This run uses the ASAP7 PDK with modified .lib files. The gates' delay, capacitance and power values were changed, so the results differ from those of the original ASAP7. The other PDK files (.lef, .gds, wire RC) are unchanged.

[config.mk]
export PLATFORM = asap7
export DESIGN_NAME = alu_rr_sequencer
export DESIGN_NICKNAME = d
export VERILOG_FILES = /design/src/rtl/cpu_ctrl_pkg.sv /design/src/rtl/reg_sel_decoder.sv /design/src/rtl/alu_rr_sequencer.sv
export SDC_FILE = /design/constraint.sdc
export NUM_CORES = 1
export LEC_CHECK = 0
export BC_NLDM_LIB_FILES = /design/modified/asap7sc7p5t_AO_RVT_FF_nldm_211120.lib /design/modified/asap7sc7p5t_INVBUF_RVT_FF_nldm_220122.lib /design/modified/asap7sc7p5t_OA_RVT_FF_nldm_211120.lib /design/modified/asap7sc7p5t_SIMPLE_RVT_FF_nldm_211120.lib /design/modified/asap7sc7p5t_SEQ_RVT_FF_nldm_220123.lib
export BUFFER_PORTS_ARGS = -buffer_cell BUFx3_ASAP7_75t_R
export CORE_MARGIN = 1
export CORE_UTILIZATION = 44
export CORNER = BC
export CTS_CLUSTER_DIAMETER = 50
export DETAILED_ROUTE_END_ITERATION = 12
export MAX_ROUTING_LAYER = M5
export PLACE_DENSITY = 0.95
export SLEW_MARGIN = 25
export SYNTH_ARGS = -nofsm -noshare
export SYNTH_HDL_FRONTEND = slang
export SYNTH_SLANG_ARGS = --single-unit
[constraint.sdc]
# times in ps, capacitances in fF
create_clock -name clock -period 330 [get_ports clock]
set_input_delay 0 -clock clock [delete_from_list [all_inputs] [get_ports clock]]
set_output_delay 0 -clock clock [all_outputs]
set_load 0.5 [all_outputs]
[src/rtl/cpu_ctrl_pkg.sv]
// Shared types and encodings for the register-register ALU control sequencer.
package cpu_ctrl_pkg;

  typedef enum logic [2:0] {
    S_IDLE, S_T0, S_T1, S_T2, S_T3, S_T4, S_T5, S_FAULT
  } state_t;

  typedef enum logic [3:0] {
    ALU_NOP = 4'b0000, ALU_ADD = 4'b0001, ALU_SUB = 4'b0010,
    ALU_AND = 4'b0011, ALU_OR  = 4'b0100, ALU_ROR = 4'b0101,
    ALU_ROL = 4'b0110, ALU_SHR = 4'b0111, ALU_SHL = 4'b1000
  } alu_op_t;

  localparam logic [4:0] OP_ADD = 5'b00011;
  localparam logic [4:0] OP_SUB = 5'b00100;
  localparam logic [4:0] OP_AND = 5'b00101;
  localparam logic [4:0] OP_OR  = 5'b00110;
  localparam logic [4:0] OP_ROR = 5'b00111;
  localparam logic [4:0] OP_ROL = 5'b01000;
  localparam logic [4:0] OP_SHR = 5'b01001;
  localparam logic [4:0] OP_SHL = 5'b01010;

  localparam int IR_OP_HI = 31;
  localparam int IR_RA_HI = 26;
  localparam int IR_RA_LO = 23;
  localparam int IR_RB_HI = 22;
  localparam int IR_RB_LO = 19;
  localparam int IR_RC_HI = 18;
  localparam int IR_RC_LO = 15;

  // ALU_NOP doubles as the "unsupported opcode" marker.
  function automatic alu_op_t decode_op(input logic [4:0] opcode);
    case (opcode)
      OP_ADD:  return ALU_ADD;
      OP_SUB:  return ALU_SUB;
      OP_AND:  return ALU_AND;
      OP_OR:   return ALU_OR;
      OP_ROR:  return ALU_ROR;
      OP_ROL:  return ALU_ROL;
      OP_SHR:  return ALU_SHR;
      OP_SHL:  return ALU_SHL;
      default: return ALU_NOP;
    endcase
  endfunction

endpackage

[src/rtl/reg_sel_decoder.sv]
// Turns a 4-bit register index plus enable into a one-hot (or zero) select.
module reg_sel_decoder #(
  parameter int NREG = 16
) (
  input  logic [3:0]      idx,
  input  logic            en,
  output logic [NREG-1:0] sel
);

  // Indices at or beyond NREG match no bit and so decode to zero.
  always_comb begin
    for (int i = 0; i < NREG; i++) begin
      sel[i] = en && (int'(idx) == i);
    end
  end

endmodule

[src/rtl/alu_rr_sequencer.sv]
// Hardwired T0-T5 control sequencer for register-register ALU instructions.
//   state   | meaning
//   IDLE    | waiting for run
//   T0      | PC to MAR, PC+1 into Z
//   T1      | Z to PC (first cycle only), memory read into MDR until mem_ready
//   T2      | MDR to IR
//   T3      | decode; rb onto bus into Y, or FAULT on unsupported opcode
//   T4      | rc onto bus, ALU result into Z
//   T5      | Z to ra
//   FAULT   | sticky unsupported-opcode trap, cleared only by reset
module alu_rr_sequencer
  import cpu_ctrl_pkg::*;
#(
  parameter int OPW  = 5,
  parameter int NREG = 16
) (
  input  logic            clock,
  input  logic            clear,
  input  logic            run,
  input  logic [31:0]     ir,
  input  logic            mem_ready,
  output logic            PCout,
  output logic            Zlowout,
  output logic            MDRout,
  output logic            MARin,
  output logic            Zlowin,
  output logic            PCin,
  output logic            MDRin,
  output logic            IRin,
  output logic            Yin,
  output logic            IncPC,
  output logic            Read,
  output logic [3:0]      alu_op,
  output logic [NREG-1:0] rin,
  output logic [NREG-1:0] rout,
  output logic            fault
);

  state_t         state;
  logic           t1_wait;
  logic [OPW-1:0] opcode;
  alu_op_t        op;
  logic           op_ok;
  logic           rin_en;
  logic           rout_en;
  logic [3:0]     rout_idx;
  logic           unused_ir;

  assign opcode    = ir[IR_OP_HI -: OPW];
  assign op        = decode_op(opcode);
  assign op_ok     = (op != ALU_NOP);
  assign unused_ir = ^ir[IR_RC_LO-1:0];

  always_ff @(posedge clock or negedge clear) begin
    if (!clear) begin
      state   <= S_IDLE;
      t1_wait <= 1'b0;
    end else begin
      t1_wait <= 1'b0;
      case (state)
        S_IDLE:  if (run) state <= S_T0;
        S_T0:    state <= S_T1;
        S_T1: begin
          if (mem_ready) state <= S_T2;
          else           t1_wait <= 1'b1;
        end
        S_T2:    state <= S_T3;
        S_T3:    state <= op_ok ? S_T4 : S_FAULT;
        S_T4:    state <= S_T5;
        S_T5:    state <= run ? S_T0 : S_IDLE;
        S_FAULT: state <= S_FAULT;
        default: state <= S_IDLE;
      endcase
    end
  end

  // Outputs decode from state and the (stable after T2) IR only.
  always_comb begin
    PCout   = 1'b0;
    Zlowout = 1'b0;
    MDRout  = 1'b0;
    MARin   = 1'b0;
    Zlowin  = 1'b0;
    PCin    = 1'b0;
    MDRin   = 1'b0;
    IRin    = 1'b0;
    Yin     = 1'b0;
    IncPC   = 1'b0;
    Read    = 1'b0;
    alu_op  = ALU_NOP;
    case (state)
      S_T0: begin
        PCout  = 1'b1;
        MARin  = 1'b1;
        IncPC  = 1'b1;
        Zlowin = 1'b1;
      end
      S_T1: begin
        Zlowout = !t1_wait;
        PCin    = !t1_wait;
        Read    = 1'b1;
        MDRin   = 1'b1;
      end
      S_T2: begin
        MDRout = 1'b1;
        IRin   = 1'b1;
      end
      S_T3: Yin = op_ok;
      S_T4: begin
        Zlowin = 1'b1;
        alu_op = op;
      end
      S_T5: Zlowout = 1'b1;
      default: ;
    endcase
  end

  assign fault    = (state == S_FAULT);
  assign rin_en   = (state == S_T5);
  assign rout_en  = ((state == S_T3) && op_ok) || (state == S_T4);
  assign rout_idx = (state == S_T3) ? ir[IR_RB_HI:IR_RB_LO] : ir[IR_RC_HI:IR_RC_LO];

  reg_sel_decoder #(.NREG(NREG)) u_rin_dec (
    .idx (ir[IR_RA_HI:IR_RA_LO]),
    .en  (rin_en),
    .sel (rin)
  );

  reg_sel_decoder #(.NREG(NREG)) u_rout_dec (
    .idx (rout_idx),
    .en  (rout_en),
    .sel (rout)
  );

endmodule

[asap7_excerpts/config.mk]
# Excerpt of asap7/config.mk
# A value set with ?= is a default, which the design's own settings replace.
export DONT_USE_CELLS          = *x1p*_ASAP7* *xp*_ASAP7*
export DONT_USE_CELLS          += SDF* ICG*
export IO_PLACER_H             ?= M4
export IO_PLACER_V             ?= M5
export MIN_ROUTING_LAYER       ?= M2
export MIN_CLK_ROUTING_LAYER   ?= M4
export MAX_ROUTING_LAYER       ?= M7
[asap7_excerpts/tech.lef]
# Excerpt of asap7/lef/asap7_tech_1x_201209.lef
LAYER M1
  TYPE ROUTING ;
  DIRECTION VERTICAL ;
  PITCH 0.036 ;
  WIDTH 0.018 ;
END M1
LAYER M2
  TYPE ROUTING ;
  DIRECTION HORIZONTAL ;
  WIDTH 0.018 ;
  PITCH 0.045 0.036 ;
END M2
LAYER M3
  TYPE ROUTING ;
  DIRECTION VERTICAL ;
  PITCH 0.036 ;
  WIDTH 0.018 ;
END M3
LAYER M4
  TYPE ROUTING ;
  DIRECTION HORIZONTAL ;
  PITCH 0.048 ;
  WIDTH 0.024 ;
END M4
LAYER M5
  TYPE ROUTING ;
  DIRECTION VERTICAL ;
  PITCH 0.048 ;
  WIDTH 0.024 ;
END M5
LAYER M6
  TYPE ROUTING ;
  DIRECTION HORIZONTAL ;
  PITCH 0.064 ;
  WIDTH 0.032 ;
END M6
LAYER M7
  TYPE ROUTING ;
  DIRECTION VERTICAL ;
  PITCH 0.064 ;
  WIDTH 0.032 ;
  TYPE ROUTING ;
  DIRECTION VERTICAL ;
END M7
# Excerpt of asap7/lef/asap7sc7p5t_28_R_1x_220121a.lef
SITE asap7sc7p5t
  CLASS CORE ;
  SIZE 0.054 BY 0.270 ;
END asap7sc7p5t
[asap7_excerpts/setRC.tcl]
# Excerpt of asap7/setRC.tcl
# kohm/um and fF/um, for estimates until the routed wires are extracted.
set_layer_rc -layer M2 -resistance 4.62311E-02 -capacitance 1.84542E-01
set_layer_rc -layer M3 -resistance 3.63251E-02 -capacitance 1.53955E-01
set_layer_rc -layer M4 -resistance 2.03083E-02 -capacitance 1.89434E-01
set_layer_rc -layer M5 -resistance 1.93005E-02 -capacitance 1.71593E-01
set_layer_rc -layer M6 -resistance 1.18619E-02 -capacitance 1.76146E-01
set_layer_rc -layer M7 -resistance 1.25311E-02 -capacitance 1.47030E-01
set_wire_rc -signal -resistance 3.23151E-02 -capacitance 1.73323E-01
set_wire_rc -clock -resistance 5.13971E-02 -capacitance 1.44549E-01
[asap7_excerpts/modified/cells.lib]
/* Modified .lib (not the original ASAP7 values) */
/* An excerpt, not the whole library; the values are the modified ones that the flow read. It holds,
   for a selection of cell families, the type with the most total area after synthesis (run 1). It
   also covers part of the worst setup path after synthesis (run 1). Delay tables are given for some
   arcs of that path, cut to the rows and columns near its slews and loads. Further tables are
   examples, with their first few index points only. Units and nominal conditions, the same in each
   file, are given once. Everything else is left out. */
/* /design/modified/asap7sc7p5t_AO_RVT_FF_nldm_211120.lib (modified) */
library (asap7sc7p5t_AO_RVT_FF_nldm_211120) {
  delay_model : table_lookup;
  capacitive_load_unit (1,ff);
  leakage_power_unit : "1pW";
  time_unit : "1ps";
  voltage_unit : "1V";
  nom_voltage : 0.77;
  lu_table_template (delay_template_7x7_x1) {
    variable_1 : input_net_transition;
    variable_2 : total_output_net_capacitance;
  }
  power_lut_template (power_template_7x7_x1) {
    variable_1 : input_transition_time;
    variable_2 : total_output_net_capacitance;
  }
  cell (AO21x1_ASAP7_75t_R) {
    area : 0.08748;
    leakage_power () {
      value : 143.526;
    }
    pin (Y) {
      direction : output;
      function : "(A1 * A2) + (B)";
      timing () {
        related_pin : "A1";
        timing_sense : positive_unate;
        timing_type : combinational;
        cell_rise (delay_template_7x7_x1) {
          index_1 ("5, 10");
          index_2 ("0.72, 1.44");
          values ( \
            "7.01413, 8.30809", \
            "7.51357, 8.80964" \
          );
        }
      }
      internal_power () {
        related_pin : "B";
        when : "(!A1 * !A2)";
        rise_power (power_template_7x7_x1) {
          index_1 ("5, 10, 20");
          index_2 ("0.72, 1.44, 2.88");
          values ( \
            "0.194318, 0.20346, 0.211388", \
            "0.184988, 0.19251, 0.200716", \
            "0.179525, 0.186344, 0.195009" \
          );
        }
      }
    }
    pin (A1) {
      direction : input;
      capacitance : 0.663409;
      rise_capacitance : 0.663409;
      fall_capacitance : 0.654409;
    }
    pin (A2) {
      direction : input;
      capacitance : 0.678565;
      rise_capacitance : 0.678565;
      fall_capacitance : 0.678381;
    }
    pin (B) {
      direction : input;
      capacitance : 0.678875;
      rise_capacitance : 0.670695;
      fall_capacitance : 0.678875;
    }
  }
}
/* /design/modified/asap7sc7p5t_INVBUF_RVT_FF_nldm_220122.lib (modified) */
library (asap7sc7p5t_INVBUF_RVT_FF_nldm_211120) {
  lu_table_template (delay_template_7x7_x1) {
    variable_1 : input_net_transition;
    variable_2 : total_output_net_capacitance;
  }
  cell (BUFx2_ASAP7_75t_R) {
    area : 0.0729;
    leakage_power () {
      value : 162.65;
    }
    pin (Y) {
      direction : output;
      function : "A";
      timing () {
        related_pin : "A";
        timing_sense : positive_unate;
        timing_type : combinational;
        cell_rise (delay_template_7x7_x1) {
          index_1 ("5, 10");
          index_2 ("2.88, 5.76");
          values ( \
            "11.8137, 15.0126", \
            "13.0119, 16.2127" \
          );
        }
      }
    }
    pin (A) {
      direction : input;
      capacitance : 0.502027;
      rise_capacitance : 0.502027;
      fall_capacitance : 0.501734;
    }
  }
  cell (INVx1_ASAP7_75t_R) {
    area : 0.04374;
    leakage_power () {
      value : 60.34;
    }
    pin (Y) {
      direction : output;
      function : "!A";
      timing () {
        related_pin : "A";
        timing_sense : negative_unate;
        timing_type : combinational;
        cell_rise (delay_template_7x7_x1) {
          index_1 ("10, 20, 40");
          index_2 ("1.44, 2.88, 5.76");
          values ( \
            "9.12331, 13.0917, 20.9953", \
            "12.0168, 16.7173, 24.625", \
            "16.0016, 22.2983, 31.8329" \
          );
        }
      }
    }
    pin (A) {
      direction : input;
      capacitance : 0.60167;
      rise_capacitance : 0.601637;
      fall_capacitance : 0.60167;
    }
  }
}
/* /design/modified/asap7sc7p5t_OA_RVT_FF_nldm_211120.lib (modified) */
library (asap7sc7p5t_OA_RVT_FF_nldm_211120) {
  lu_table_template (delay_template_7x7_x1) {
    variable_1 : input_net_transition;
    variable_2 : total_output_net_capacitance;
  }
  cell (OA21x2_ASAP7_75t_R) {
    area : 0.10206;
    leakage_power () {
      value : 163.382;
    }
    pin (Y) {
      direction : output;
      function : "(A1 * B) + (A2 * B)";
      timing () {
        related_pin : "A1";
        timing_sense : positive_unate;
        timing_type : combinational;
        cell_rise (delay_template_7x7_x1) {
          index_1 ("5, 10");
          index_2 ("1.44, 2.88");
          values ( \
            "13.8865, 16.1333", \
            "15.184, 17.4314" \
          );
        }
      }
    }
    pin (A1) {
      direction : input;
      capacitance : 0.643091;
      rise_capacitance : 0.634525;
      fall_capacitance : 0.643091;
    }
    pin (A2) {
      direction : input;
      capacitance : 0.67443;
      rise_capacitance : 0.67443;
      fall_capacitance : 0.674358;
    }
    pin (B) {
      direction : input;
      capacitance : 0.661774;
      rise_capacitance : 0.661774;
      fall_capacitance : 0.654422;
    }
  }
}
/* /design/modified/asap7sc7p5t_SIMPLE_RVT_FF_nldm_211120.lib (modified) */
library (asap7sc7p5t_SIMPLE_RVT_FF_nldm_250407) {
  lu_table_template (delay_template_7x7) {
    variable_1 : input_net_transition;
    variable_2 : total_output_net_capacitance;
  }
  power_lut_template (power_template_7x7) {
    variable_1 : input_transition_time;
    variable_2 : total_output_net_capacitance;
  }
  cell (AND2x2_ASAP7_75t_R) {
    area : 0.08748;
    pin (Y) {
      direction : output;
      function : "(A * B)";
      timing () {
        related_pin : "B";
        timing_sense : positive_unate;
        timing_type : combinational;
        cell_rise (delay_template_7x7) {
          index_1 ("10, 20");
          index_2 ("1.44, 2.88, 5.76");
          values ( \
            "15.8473, 18.3228, 22.611", \
            "18.4873, 20.9615, 25.2699" \
          );
        }
      }
    }
    pin (A) {
      direction : input;
      capacitance : 0.588148;
      rise_capacitance : 0.588148;
      fall_capacitance : 0.576405;
    }
    pin (B) {
      direction : input;
      capacitance : 0.600091;
      rise_capacitance : 0.599185;
      fall_capacitance : 0.600091;
    }
  }
  cell (AND3x1_ASAP7_75t_R) {
    area : 0.08748;
    cell_leakage_power : 121.872;
    leakage_power () {
      value : 121.872;
    }
    pin (Y) {
      direction : output;
      function : "(A * B * C)";
      timing () {
        related_pin : "A";
        timing_sense : positive_unate;
        timing_type : combinational;
        cell_rise (delay_template_7x7) {
          index_1 ("10, 20, 40, 80");
          index_2 ("0.72, 1.44");
          values ( \
            "17.1396, 19.7052", \
            "19.6481, 22.2272", \
            "23.0272, 25.6321", \
            "27.8134, 30.4451" \
          );
        }
      }
      internal_power () {
        related_pin : "C";
        rise_power (power_template_7x7) {
          index_1 ("5, 10");
          index_2 ("0.72, 1.44");
          values ( \
            "0.630097, 0.647209", \
            "0.611518, 0.628445" \
          );
        }
      }
    }
    pin (A) {
      direction : input;
      capacitance : 0.679455;
      rise_capacitance : 0.678519;
      fall_capacitance : 0.679455;
    }
    pin (B) {
      direction : input;
      capacitance : 0.636945;
      rise_capacitance : 0.636945;
      fall_capacitance : 0.625327;
    }
    pin (C) {
      direction : input;
      capacitance : 0.671234;
      rise_capacitance : 0.671234;
      fall_capacitance : 0.658817;
    }
  }
  cell (NAND2x1_ASAP7_75t_R) {
    area : 0.08748;
    cell_leakage_power : 138.013;
    leakage_power () {
      value : 138.013;
    }
    pin (Y) {
      direction : output;
      function : "(!A) + (!B)";
      timing () {
        related_pin : "A";
        timing_sense : negative_unate;
        timing_type : combinational;
        cell_rise (delay_template_7x7) {
          index_1 ("5, 10, 20");
          index_2 ("0.72, 1.44");
          values ( \
            "7.057, 8.87905", \
            "8.54852, 10.3815", \
            "11.1878, 13.3687" \
          );
        }
      }
    }
    pin (A) {
      direction : input;
      capacitance : 0.981872;
      rise_capacitance : 0.981872;
      fall_capacitance : 0.951232;
    }
    pin (B) {
      direction : input;
      capacitance : 0.9833;
      rise_capacitance : 0.981835;
      fall_capacitance : 0.9833;
    }
  }
  cell (NOR2x1_ASAP7_75t_R) {
    area : 0.08748;
    cell_leakage_power : 71.5617;
    leakage_power () {
      value : 71.5617;
    }
    pin (Y) {
      direction : output;
      function : "(!A * !B)";
      timing () {
        related_pin : "A";
        timing_sense : negative_unate;
        timing_type : combinational;
        cell_rise (delay_template_7x7) {
          index_1 ("5, 10, 20");
          index_2 ("0.72, 1.44");
          values ( \
            "5.01103, 6.40619", \
            "5.91112, 7.35081", \
            "7.07073, 8.78723" \
          );
        }
      }
    }
    pin (A) {
      direction : input;
      capacitance : 1.02407;
      rise_capacitance : 0.989585;
      fall_capacitance : 1.02407;
    }
    pin (B) {
      direction : input;
      capacitance : 1.03794;
      rise_capacitance : 1.03794;
      fall_capacitance : 1.0361;
    }
  }
  cell (OR3x1_ASAP7_75t_R) {
    area : 0.08748;
    cell_leakage_power : 150.71;
    leakage_power () {
      value : 150.71;
    }
    pin (Y) {
      direction : output;
      function : "(A) + (B) + (C)";
      timing () {
        related_pin : "A";
        timing_sense : positive_unate;
        timing_type : combinational;
        cell_rise (delay_template_7x7) {
          index_1 ("5, 10");
          index_2 ("0.72, 1.44, 2.88");
          values ( \
            "5.99132, 7.23966, 9.57948", \
            "6.83532, 8.08524, 10.4296" \
          );
        }
      }
    }
    pin (A) {
      direction : input;
      capacitance : 0.725601;
      rise_capacitance : 0.725601;
      fall_capacitance : 0.724238;
    }
    pin (B) {
      direction : input;
      capacitance : 0.680638;
      rise_capacitance : 0.667621;
      fall_capacitance : 0.680638;
    }
    pin (C) {
      direction : input;
      capacitance : 0.717357;
      rise_capacitance : 0.702811;
      fall_capacitance : 0.717357;
    }
  }
  cell (TIEHIx1_ASAP7_75t_R) {
    area : 0.04374;
    cell_leakage_power : 1.36646;
    leakage_power () {
      value : 1.36646;
    }
    pin (H) {
      direction : output;
      function : "1";
    }
  }
  cell (XNOR2x1_ASAP7_75t_R) {
    area : 0.17496;
    cell_leakage_power : 265.439;
    leakage_power () {
      value : 265.439;
    }
    pin (Y) {
      direction : output;
      function : "(A * B) + (!A * !B)";
      timing () {
        related_pin : "A";
        timing_sense : non_unate;
        timing_type : combinational;
        cell_rise (delay_template_7x7) {
          index_1 ("5, 10");
          index_2 ("0.72, 1.44, 2.88");
          values ( \
            "5.63418, 7.13965, 10.0326", \
            "6.82598, 8.30308, 11.1937" \
          );
        }
      }
    }
    pin (A) {
      direction : input;
      capacitance : 1.89978;
      rise_capacitance : 1.84934;
      fall_capacitance : 1.89978;
    }
    pin (B) {
      direction : input;
      capacitance : 1.92014;
      rise_capacitance : 1.90399;
      fall_capacitance : 1.92014;
    }
  }
}
/* /design/modified/asap7sc7p5t_SEQ_RVT_FF_nldm_220123.lib (modified) */
library (asap7sc7p5t_SEQ_RVT_FF_nldm_220123) {
  lu_table_template (delay_template_7x7) {
    variable_1 : input_net_transition;
    variable_2 : total_output_net_capacitance;
  }
  power_lut_template (passive_power_template_7x1) {
    variable_1 : input_transition_time;
  }
  cell (DFFASRHQNx1_ASAP7_75t_R) {
    area : 0.37908;
    leakage_power () {
      value : 387.062;
    }
    pin (QN) {
      direction : output;
      function : "IQN";
      timing () {
        related_pin : "CLK";
        timing_sense : non_unate;
        timing_type : rising_edge;
        cell_fall (delay_template_7x7) {
          index_1 ("5, 10");
          index_2 ("2.88, 5.76");
          values ( \
            "31.3269, 37.7812", \
            "32.3573, 38.8097" \
          );
        }
      }
    }
    pin (CLK) {
      direction : input;
      capacitance : 0.447805;
      rise_capacitance : 0.447805;
      fall_capacitance : 0.447633;
      internal_power () {
        when : "(!D * !RESETN * !SETN * !QN)";
        rise_power (passive_power_template_7x1) {
          index_1 ("5, 10");
          values ( \
            "0.50844, 0.501083" \
          );
        }
      }
    }
    pin (D) {
      direction : input;
      capacitance : 0.554852;
      rise_capacitance : 0.554852;
      fall_capacitance : 0.552255;
    }
    pin (RESETN) {
      direction : input;
      capacitance : 0.714589;
      rise_capacitance : 0.714589;
      fall_capacitance : 0.71227;
    }
    pin (SETN) {
      direction : input;
      capacitance : 1.03637;
      rise_capacitance : 1.03428;
      fall_capacitance : 1.03637;
    }
    ff (IQN,IQNN) {
      clear : "!SETN";
      clocked_on : "CLK";
      next_state : "!D";
      preset : "!RESETN";
    }
  }
}
Results with the modified .lib:
# --- Word level (Yosys, flattened, before mapping) ---
# Memories as Yosys holds them, arrays and structs flattened.
# Index checks and enable logic that the tools add are counted.
word_totals:
  register_bits: 4
  romBits: 64
  word_cells: 100
  mem_count: 1
  out_inout_bits: 48
memory_table:
  columns: ["name", "depth", "width", "rd", "rd_ports_with_merged_regs", "wr", "line_no", "text"]
  rows:
  - ["(name not given)", 16, 4, 1, 0, 0, "cpu_ctrl_pkg.sv:33", "case (opcode)"]
op_classes:
  n_reduce_logical: 41
  eq_ne: 39
  mux: 17
ops:
  columns: ["op", "count"]
  rows:
  - ["4-bit == test (second input constant)", 16]
  - ["1-bit logical AND", 33]
  - ["4-bit by 3-bit == test with 1-bit output (second input constant)", 8]
  - ["3-bit case mux with 8 select lines", 1]
  - ["4-bit by 2-bit == test with 1-bit output (second input constant)", 4]
  - ["3-bit == test (second input constant)", 4]
  - ["4-bit 2-to-1 mux", 3]
  - ["1-bit 2-to-1 mux", 9]
  - ["4-bit by 1-bit == test with 1-bit output (second input constant)", 2]
  - ["4-bit logical NOT", 2]
  - ["3-bit by 2-bit == test with 1-bit output (second input constant)", 2]
  - ["3-bit 2-to-1 mux", 2]
  - ["2-bit != test (second input constant)", 2]
  - ["4-bit nonzero test", 1]
  - ["3-bit by 1-bit == test with 1-bit output (second input constant)", 1]
  - ["3-bit logical NOT", 1]
  - ["2-bit 2-to-1 mux", 1]
  - ["1-bit case mux with 2 select lines", 1]
  - ["2-bit AND reduction", 1]
  - ["2-bit OR reduction", 1]
  - ["1-bit logical NOT", 1]
  - ["1-bit logical OR", 1]

# --- Logic depth before layout (Yosys ltp) ---
# Gate-level depths: netlist (run 1).
# An unclocked memory read counts as a cell.
depth:
  ltp_word: 6
  mapped_depth: 5
  depth_no_buf: 4

# --- Modules after synthesis ---
# Synthesis (run 1) repeated with hierarchy kept, for this count alone.
hier_totals:
  cells_unflattened: 116
  area_unflattened_um2: 12.451
modules_own_cells:
  columns: ["module", "n_inst", "area_per_inst_um2", "cells_per_inst"]
  rows:
  - ["alu_rr_sequencer", 1, 7.436, 66]
  - ["reg_sel_decoder", 2, 2.508, 25]

# --- Worst setup path after synthesis (run 1) ---
# OpenSTA, ideal clock, no wires.
synth_path:
  path_kind: "reg2reg"
  start: "reg state[1]"
  end: "reg t1_wait"
  setup_time_ps: 9.8
  stages_incl_launch_ff: 5
  path_slack_ps: 217.6
  arrival_time_ps: 102.6
  path_cell_list: "DFFASRHQNx1 > INVx1 > AND3x1 > BUFx2 > AND2x2"
synth_via:
  elab_chain_len: 2
synth_rtl:
  columns: ["element", "line_no", "text"]
  rows:
  - ["start: declaration", "alu_rr_sequencer.sv:39", "state_t state;"]
  - ["start signal: assignment", "alu_rr_sequencer.sv:68", "S_T3: state <= op_ok ? S_T4 : S_FAULT;"]
  - ["start signal: assignment", "alu_rr_sequencer.sv:70", "S_T5: state <= run ? S_T0 : S_IDLE;"]
  - ["3-bit by 2-bit == test with 1-bit output", "alu_rr_sequencer.sv:60", "case (state)"]
  - ["1-bit 2-to-1 mux", "alu_rr_sequencer.sv:60", null]
  - ["end signal: assignment", "alu_rr_sequencer.sv:57", "t1_wait <= 1'b0;"]
  - ["end signal: assignment", "alu_rr_sequencer.sv:59", "t1_wait <= 1'b0;"]
  - ["end signal: assignment", "alu_rr_sequencer.sv:65", "else t1_wait <= 1'b1;"]
  - ["end: declaration", "alu_rr_sequencer.sv:40", "logic t1_wait;"]
# No other way between the ends.
# A chain may end at the register's enable or synchronous reset.

# --- Worst setup path in the final report (run 1) ---
layout_path:
  start: "reg state[0]"
  end: "out rout[9]"
layout_via:
  elab_chain_len: 4
  word_cells_on_any_way: 7
layout_rtl:
  columns: ["element", "line_no", "text"]
  rows:
  - ["3-bit == test", "alu_rr_sequencer.sv:120, alu_rr_sequencer.sv:121", null]
  - ["4-bit 2-to-1 mux or 1-bit logical AND (tied branches)", "alu_rr_sequencer.sv:121, alu_rr_sequencer.sv:120", null]
  - ["4-bit == test or 1-bit logical OR (tied branches)", "reg_sel_decoder.sv:13, alu_rr_sequencer.sv:120", null]
  - ["1-bit logical AND *", "reg_sel_decoder.sv:13", "sel[i] = en && (int'(idx) == i);"]
  - ["end: declaration", "alu_rr_sequencer.sv:35", "output logic [NREG-1:0] rout,"]
# Every way passes the cells marked *; elsewhere a longest branch is shown, timed or not.

# --- Cells and area after synthesis (run 1), for the excerpt's cell types ---
synth_cell_usage:
  columns: ["cell", "count", "area_um2"]
  rows:
  - ["AND3x1", 38, 3.324]
  - ["DFFASRHQNx1", 4, 1.516]
  - ["AND2x2", 12, 1.050]
  - ["AO21x1", 8, 0.700]
  - ["INVx1", 15, 0.656]
  - ["BUFx2", 8, 0.583]
  - ["OR3x1", 6, 0.525]
  - ["NOR2x1", 5, 0.437]
  - ["OA21x2", 3, 0.306]
  - ["XNOR2x1", 1, 0.175]
  - ["NAND2x1", 1, 0.087]
  - ["TIEHIx1", 1, 0.044]
  - ["types not in the excerpt (17)", 24, 3.149]
  - ["all cells", 126, 12.553]

# --- Slew, load and delay along the worst setup path after synthesis (run 1) ---
# OpenSTA, ideal clock, no wires.
synth_path_start:
  path_kind: "reg2reg"
  launch_clk_at_ps: 0.0
synth_path_arcs:
  columns: ["cell", "arc", "edge_in_out", "input_transition_ps", "fanout", "load_cap_fF", "arc_delay_ps", "t_out_ps"]
  rows:
  - ["DFFASRHQNx1", "CLK to QN", "rise to fall", 0.0, 4, 4.24, 33.3, 33.3]
  - ["INVx1", "A to Y", "fall to rise", 22.3, 5, 4.11, 20.8, 54.2]
  - ["AND3x1", "A to Y", "rise to rise", 29.7, 1, 0.50, 20.5, 74.7]
  - ["BUFx2", "A to Y", "rise to rise", 8.2, 6, 3.60, 13.4, 88.1]
  - ["AND2x2", "B to Y", "rise to rise", 10.7, 1, 0.55, 14.5, 102.6]
synth_capture:
  arrival_time_ps: 102.6
  t_required_ps: 320.2
  path_slack_ps: 217.6

Results with the modified .lib:
==> impl_metrics.toml, run 1 <==
[run_status]
status = "completed"

[setup_path]
worstPathRequired_ps = 330
rr_endpoint = "t1_wait"
r2r_start = "state[1]"
startpoint_type = "flop"
crit_fanout = 13
r2r_cells = 3
worstSetupPathType = "reg -> out"
reg2reg_slack_ps = 184
arrival_ps = 168
cp-end-kind = "output pin"

[placed_design]
place_ws_ps = 184
dp_hpwl_um = 316
port_buffers = 68
placedCellCount = 223
routabilityCongestion = 0.562

[timing]
setup_violations = 0
fmax_mhz = 5960
finalClockSkew_ps = 1.03
finalCritPeriodShare_pct = 50.8
slew_violations = 0
slew-limit-headroom_pct = 79.9
tightestPinTransition_ps = 64.2
rsz0062_at_grt = "false"
setup_ws_ps = 162
finalHoldViolations = 0
period_needed_ps = 168
setup_tns_ps = 0

[layout]
syn_to_final_growth_pct = 52.3
seqCellArea_um2 = 1.52
multi_input_area_um2 = 9.00
nets = 230
antennaDiodeCount = 0
fill_cells = 160
layoutNonFillerInstCount = 230
fin_util_pct = 70.4
layout-drive-gt1-share_pct = 52.1

[logic_synthesis]
synth_seq_cells = 4
yosysWarnings = 1
synth_area_leaders = "AND3x1, DFFASRHQNx1, AND2x2, AO21x1, INVx1"
netlist_area_um2 = 12.6
synth-seq-area-share_pct = 12.1
yosys.cell_types.count = 29
synth_top_area_cell = "AND3x1"
synth_top_area_share_pct = 26.5
synth_cells = 126
syn_avg_cell_area_um2 = 0.0996

[clock_network]
clock_latency_ps = 19
root_buffer = "BUFx2"
post_cts_resize_count = 0
post-cts-setup-buffers = 0
cts.reportedPaths.clkPinSlew_ps = 6
cts_sinks = 4
cts_buffers = 3
clock_path_buffers = 2
cts_tree = "done"
htreeDepth = 1

[floorplanning]
die_y_um = 7.34
core_um2 = 27.1
ios = 84
dieArea_um2 = 53.9
rows = 19
die_w_um = 7.34
initial_utilization_pct = 46.2

[power]
clkPwrFrac_pct = 6.4
pwr-share-seq_pct = 23.3
leakage_nw = 25.1
p_sw_uw = 132
switching_share_pct = 38.2
ir_drop_mv = 6.91
internal_power_uw = 213
power.density_nw_per_um2 = 18000
p_comb_share_pct = 70.3

[route]
vias = 1392
drt_iter0_drc = 36
detail-route-antenna-nets = 0
viasPerCell = 6.05
firstDrtPassIters = 2
wl_per_cell_um = 1.62
drc = 0
wirelength_um = 373

[run]
cap_violations = 0

[hold_path]
hold_path_class = "in -> async"

[global_route]
grt_pass1_wl_um = 598
gr-total-overflow = 0
grt_max_degree = 14
grt_pass1_vias = 1377
track_usage_pct = 11.3
## layout by cell type, fill, tap and decap left out
cell type / n
AND4x1: 1
NOR2x1: 5
AND2x4: 2
XOR2x2: 1
INVx8: 1
NOR2x2: 1
INVx1: 15
AND5x1: 4
INVx2: 1
OA21x2: 3
OA211x2: 1
AOI21x1: 1
NAND2x1: 1
XNOR2x2: 1
XNOR2x1: 1
DFFASRHQNx1: 4
AND4x2: 1
TIEHIx1: 4
AND3x1: 38
AO21x1: 8
BUFx2: 7
OAI22x1: 2
AND2x2: 12
AND3x2: 1
OR3x1: 6
NOR3x1: 2
BUFx3: 68
## area by class of cell
type | instances | share of cell area (%)
clock buffer | 3 | 1.14
inverter | 17 | 4.50
multi-input combinational | 92 | 47.1
sequential | 4 | 7.93
tap | 38 | 5.80
tie | 4 | 0.915
timing repair buffer | 72 | 32.6
## power by group through the flow
stage               clock network (mW)  logic [mW]  registers, mW
finish                          0.0219       0.242         0.0804
detailed placement                   0       0.241         0.0801
global placement                     0       0.237         0.0796
global route                    0.0232       0.251         0.0818
CTS                             0.0218       0.243         0.0798
floorplan                            0       0.227         0.0562
## stage by stage
step	cell area [µm²]	total power, mW	hold WS (ps)
2_1_floorplan	12.7	0.283	-11.3
3_3_place_gp	18.6	0.317	-2.84
3_5_place_dp	18.6	0.321	-2.77
4_1_cts	19.1	0.344	3.12
5_1_grt	19.1	0.356	4.44
6_report	19.1	0.345	4.48
## routing by layer
metal / vias to the layer above / routed length [µm] / track usage [%] / part of all wire (%)
M1: 555 / - / - / -
M5: 0 / 24 / 3.95 / 6.4
M3: 102 / 188 / 19.7 / 50
M7: - / 0 / - / 0
M6: 0 / 0 / - / 0
M2: 702 / 112 / 14.7 / 30
M4: 33 / 47 / 3.54 / 13
## cells by family (layout without fill, tap and decap cells)
family | Yosys count | count (layout) | synth area share [%]
other | 1 | 4 | 0.348
and+or+nand+nor | 74 | 74 | 55.5
xor gates and xnor gates | 3 | 3 | 3.95
AOI/OAI and AO/OA | 15 | 15 | 12.2
buffers and inverters | 29 | 92 | 15.9
DFF | 4 | 4 | 12.1
## registers in the layout (all words and copies together), names as in the netlist
| register | count |
|---|---|
| state | 3 |
| t1_wait | 1 |
## worst max path at each step
stage | end | depth (start not counted) | start
global placement | rout[0] | 5 | state[0]
finish | rout[9] | 5 | state[0]
CTS | rout[0] | 5 | state[0]
global route | rout[9] | 5 | state[0]
detailed placement | rout[0] | 5 | state[0]
floorplan | t1_wait | 4 | state[1]
## Yosys cell counts
cell type	count
AOI21x1	1
BUFx5	1
OA211x2	1
AND5x1	4
OA21x2	3
XNOR2x1	1
NAND2x1	1
AND2x2	12
INVx8	1
INVx1	15
AO21x1	8
NOR2x2	1
BUFx12f	1
AND3x1	38
AND4x2	1
AND2x4	2
TIEHIx1	1
NOR2x1	5
XNOR2x2	1
DFFASRHQNx1	4
XOR2x2	1
OR3x1	6
NOR3x1	2
AND4x1	1
BUFx2	8
AND3x2	1
INVx2	1
BUFx3	2
OAI22x1	2
## critical path: stages (launching register included)
cell,delay (ps)
DFFASRHQNx1,49
INVx2,27
OR3x1,17
OAI22x1,21
AND3x1,23
BUFx3,10
## repair_timing
| item | CTS | global route |
|---|---|---|
| hold buffers | 4 | 0 |
| endpoints found under the setup margin | 0 | 0 |
| hold endpoints to repair | 5 | 0 |
(Power assumes the default switching activity.)
==> run 2, diff against run 1 <==
- ABC_AREA: unset -> 1
- CORE_UTILIZATION: 44 -> 42
- PLACE_DENSITY: 0.95 -> 0.9
- clock period: 330 -> 154 ps (I/O delays scaled with it)
Results with the modified .lib:
==> run 2 against run 1 <==
Compared with the run above:
- setup slack worse by 160 ps
- routed wire length up 14%
- global-route usage down 2.2 points
- sequential cell count unchanged
- total power rose to 2.7 times the previous value
- sequential power up 49%
- clock power up 100%
==> impl_metrics.toml, run 2 <==
[timing]
fmax_mhz = 6750
finalHoldViolations = 0
slew-limit-headroom_pct = 77.6
rsz0062_at_grt = "false"
slew_violations = 0
finalClockSkew_ps = 0.487
period_needed_ps = 148
tightestPinTransition_ps = 71.6
setup_tns_ps = 0
setup_violations = 0
finalCritPeriodShare_pct = 96.2

[route]
viasPerCell = 5.84
drt_iter0_drc = 34
wl_m2_um = 140
detail-route-antenna-nets = 0
vias = 1734
wl_per_cell_um = 1.43
drc = 0
firstDrtPassIters = 2
wirelength_um = 424
m4WireLength_um = 21
m3_wirelength_um = 224

[power]
internal_power_uw = 530
p_total_uw = 942
switching_share_pct = 43.7
p_sw_uw = 411
pwr-share-seq_pct = 12.7
power.density_nw_per_um2 = 36400
ir_drop_mv = 8.76
clkPwrFrac_pct = 4.7
p_comb_share_pct = 82.6
leakage_nw = 29.3

[clock_network]
root_buffer = "BUFx2"
cts_sinks = 4
clock_path_buffers = 2
cts_buffers = 3
cts_tree = "done"
htreeDepth = 1
cts.reportedPaths.clkPinSlew_ps = 5
clock_latency_ps = 19

[logic_synthesis]
synth_top_area_cell = "NOR2x1"
async_flop_share_pct = 100
syn_avg_cell_area_um2 = 0.108
synth.top_cells.by_count = "NOR2x1, INVx1, NAND2x1, AO21x1, AOI21x1"
netlist_area_um2 = 18.5
synthFlopType = "DFFASRHQNx1"
synth_cells = 171
synth_most_common_cell = "NOR2x1"
synth-seq-area-share_pct = 8.19
synth_top_area_share_pct = 14.2
yosys.cell_types.count = 28
synth_area_leaders = "NOR2x1, AOI211x1, DFFASRHQNx1, NAND2x1, AOI21x1"
synth_seq_cells = 4
yosysWarnings = 1

[setup_path]
r2r_start = "state[2]"
arrival_ps = 148
cp-end-kind = "output pin"
worstSetupPathType = "reg -> out"
crit_fanout = 18
worstPathRequired_ps = 154
worstSetupStartpoint = "state[0]"
startpoint_type = "flop"

[floorplanning]
core_um2 = 42.7
die_y_um = 8.64
dieArea_um2 = 74.6
rows = 24
ios = 84
initial_utilization_pct = 43.4
die_w_um = 8.64

[placed_design]
port_buffers = 68
dp_hpwl_um = 366
placed_cell_area_um2 = 24.4
routabilityCongestion = 0.547

[run]
cap_violations = 0

[layout]
final_cell_mix = "BUFx3, NOR2x1, INVx1"
top_register = "state"
largest_register_ff_count = 3
mostFrequentLayoutCell = "BUFx3"
fin_area_um2 = 25.9
largestRegisters = "state x3, t1_wait x1"
nets = 287
syn_to_final_growth_pct = 39.6
antennaDiodeCount = 0
layout-drive-gt1-share_pct = 48.2

[global_route]
gr-total-overflow = 0
grt_max_degree = 19
grt_pass1_wl_um = 679
grt_pass1_vias = 1611
track_usage_pct = 9.05

[run_status]
status = "completed"

[hold_path]
hold_path_class = "in -> async"
run 2: repair_timing:
| item | in CTS | in global routing |
|---|---|---|
| setup endpoints to repair | 10 | 17 |
| resized for setup | 1 | 0 |
| endpoints found under the hold margin | 6 | 0 |
| hold buffers | 5 | 0 |
| setup buffers | 5 | 4 |
run 2: path summary, 6_finish.rpt:
kind	endpoint	slack, ps	cells after the start
worst max-delay path	rout[4]	6	5
worst min-delay path	t1_wait	4	4
worst max register to register	state[0]	35	6
worst min register to register	state[0]	47	2
max in group asynchronous	state[2]	142	4
min in group clock	state[0]	7	5
run 2: final cells by class:
cell class,instances,area (µm²)
fillers,241,16.8
tie cells,4,0.175
multi-input cells,125,13.7
flip-flops and latches,4,1.52
repair buffers,86,7.45
inverters,27,1.39
well taps,48,1.40
clock buffers,3,0.219
run 2: metrics by stage:
step                setup WS, ps  utilization, %  instances  hold WS [ps]
floorplan                   42.3               -        174         -11.3
global placement            15.9            57.2        280         -2.79
detailed placement          13.7            57.2        280         -2.64
CTS                        0.230            59.7        293          4.00
global route               0.610            60.6        297          4.30
finish                      5.88            60.6        297          4.32
run 2: kinds of logic after synthesis:
group                     count (synthesis)  synth area share [%]
AOI/OAI and AO/OA                        39                  26.2
and+or+nand+nor                          85                  46.6
xor gates and xnor gates                  1                 0.866
buffers and inverters                    41                  17.9
DFF                                       4                  8.19
other                                     1                 0.236
run 2: metal layers:
layer	share of wire [%]	track usage (%)	vias to the layer above
M2	33	13.0	874
M4	5.0	1.42	59
M5	8.7	4.39	0
M3	53	15.0	90
M1	-	-	711
M7	0	-	-
M6	0	-	0
run 2: critical path: stages, from the launching register on:
cell and delay [ps]:
DFFASRHQNx1 28, INVx2 17, BUFx3 18, NAND2x2 32, AOI211x1 15, BUFx3 12
run 2: power by group through the flow:
stage               combinational, mW  clock (mW)  sequential, mW
CTS                             0.734      0.0447           0.130
finish                          0.778      0.0445           0.120
global placement                0.686           0           0.130
global route                    0.807      0.0477           0.121
detailed placement              0.692           0           0.130
floorplan                       0.646           0           0.116
==> run 3, diff against run 2 <==
- CTS_BUF_LIST: unset -> BUFx8_ASAP7_75t_R BUFx16f_ASAP7_75t_R
- HOLD_SLACK_MARGIN: unset -> 6.0
Results with the modified .lib:
==> run 3 against run 2 <==
Compared with the run above:
- clock skew fell by 0.27 ps
- via count up 3.5%
- fmax down 0.94%
- sequential share of layout area down 0.26 points
- global-route usage rose by 0.26 points
- clock power grew to 2.8 times the previous value
- register-to-register slack got worse by 17 ps
- sequential cell count unchanged
- critical path depth is 3 higher
- die area is the same
- critical endpoint is now rout[14]
- highest routed layer unchanged
==> impl_metrics.toml, run 3 (synthesized netlist as in run 2, its figures left out) <==
[run_status]
status = "completed"

[clock_network]
clock_latency_ps = 23
cts_tree = "done"
cts.reportedPaths.clkPinSlew_ps = 5
clock_path_buffers = 2
root_buffer = "BUFx8"
cts_buffers = 3
cts_sinks = 4
htreeDepth = 1

[global_route]
grt_max_degree = 19
grt_pass1_wl_um = 699
track_usage_pct = 9.31
grt_util_m4_pct = 1.52
gr-total-overflow = 0
gr-usage-m2_pct = 13.3
use_m3_pct = 15.5
grt_pass1_vias = 1658
grt.busiest_layer = "M3"

[timing]
slew-limit-headroom_pct = 87.9
setup_violations = 0
rsz0062_at_grt = "true"
fin_hold_ws_ps = 7.03
period_needed_ps = 150
fmax_mhz = 6690
slew_violations = 0
tightestPinTransition_ps = 38.8
finalCritPeriodShare_pct = 97.1
finalClockSkew_ps = 0.222
finalHoldViolations = 0

[floorplanning]
rows = 24
core_um2 = 42.7
die_y_um = 8.64
initial_utilization_pct = 43.4
ios = 84
die_w_um = 8.64
dieArea_um2 = 74.6

[power]
clkPwrFrac_pct = 11.5
p_sw_uw = 426
p_total_mw = 1.07
p_comb_share_pct = 77.4
leakage_nw = 31.8
power.density_nw_per_um2 = 39600
switching_share_pct = 39.7
ir_drop_mv = 10.3
internal_power_uw = 646
pwr-share-seq_pct = 11.2

[layout]
nets = 296
largest_register_ff_count = 3
final_cell_mix = "BUFx3, NOR2x1, INVx1"
fin_area_um2 = 27.0
antennaDiodeCount = 0
layout-drive-gt1-share_pct = 50.4
fin_util_pct = 63.4
top_register = "state"
mostFrequentLayoutCell = "BUFx3"
syn_to_final_growth_pct = 46.1
largestRegisters = "state x3, t1_wait x1"

[route]
wl_per_cell_um = 1.47
viasPerCell = 5.86
vias = 1794
drc = 0
wirelength_um = 449
firstDrtPassIters = 2
drt_iter0_drc = 20
detail-route-antenna-nets = 0

[setup_path]
critPathMaxStageDelay_ps = 36
r2r_cells = 7
worstSetupPathType = "reg -> out"
reg2reg_slack_ps = 19
rr_endpoint = "state[0]"
crit_fanout = 8
cpLargestDelayFamily = "simple AND/OR/NAND/NOR gates"
worstPathRequired_ps = 154
crit_buf_inv = 3
critPathSlowestCell = "DFFASRHQNx1"
r2r_start = "state[1]"
cpMostUsedCell = "BUFx3"
arrival_ps = 150
startpoint_type = "flop"
path_cells = "INVx8 -> BUFx3 -> OR4x1 -> NAND2x2 -> NOR2x2 -> NAND2x1 -> AOI21x1 -> BUFx3"
cp-end-kind = "output pin"

[placed_design]
placed_cell_area_um2 = 24.4
routabilityCongestion = 0.547
dp_hpwl_um = 366
port_buffers = 68

[hold_path]
min_path_cells = 6
min_to = "state[1]"
hold_path_class = "in -> reg"
worstHoldStart = "ir[28]"

[run]
cap_violations = 0
-- run 3: changes by cell type in the layout (fill, tap and decap cells not counted), sizes merged --
| cell | change |
|---|---|
| BUF | +9 |
-- run 3: how the worst max path moves through the flow --
stage	startpoint	endpoint	slack, ps	depth (start not counted)
after global placement	state[1]	rout[13]	16	8
after detailed placement	state[1]	rout[14]	14	8
after CTS	state[2]	rout[14]	0.6	8
after floorplan	state[0]	rout[14]	42	6
final	state[1]	rout[14]	4	8
after global routing	state[1]	rout[14]	-0.06	8
-- run 3: power by group through the flow --
stage / Sequential, mW / Combinational (mW) / Clock [mW]
3_5_place_dp: 0.130 / 0.692 / 0
6_report: 0.120 / 0.830 / 0.123
5_1_grt: 0.121 / 0.859 / 0.127
3_3_place_gp: 0.130 / 0.686 / 0
2_1_floorplan: 0.116 / 0.646 / 0
4_1_cts: 0.130 / 0.782 / 0.124
-- run 3: timing repair --
item | CTS | global route
gates cloned | 0 | 0
setup endpoints to repair | 16 | 16
setup buffers | 9 | 4
hold buffers | 10 | 0
pin swaps | 0 | 1
hold endpoints to repair | 7 | 0
gates resized for setup | 1 | 1
-- run 3: worst min-delay path, stage by stage --
cell,delay [ps]
BUFx3,9
NOR2x1,6
NOR2x1,7
AOI21x1,4
NAND3x1,7
AOI21x1,4
-- run 3: final cells by class --
cell class,instances,area [µm²]
well taps,48,1.40
inverters,27,1.39
multi-input cells,125,13.8
clock buffers,3,0.525
flip-flops and latches,4,1.52
repair buffers,95,8.28
fillers,216,15.6
tie cells,4,0.175
-- run 3: metrics by stage --
| step | std cells | setup slack [ps] | TNS (ps) |
|---|---|---|---|
| global placement | 280 | 15.9 | 0 |
| CTS | 302 | 0.556 | 0 |
| global route | 306 | -0.0561 | -0.0561 |
| floorplan | 174 | 42.3 | 0 |
| finish | 306 | 4.48 | 0 |
| detailed placement | 280 | 13.7 | 0 |
-- run 3: metal layers --
layer / part of all wire [%] / wire length (µm)
M7: 0 / 0
M5: 8.0 / 36
M4: 4.9 / 22
M3: 53 / 239
M2: 33 / 150
M6: 0 / 0
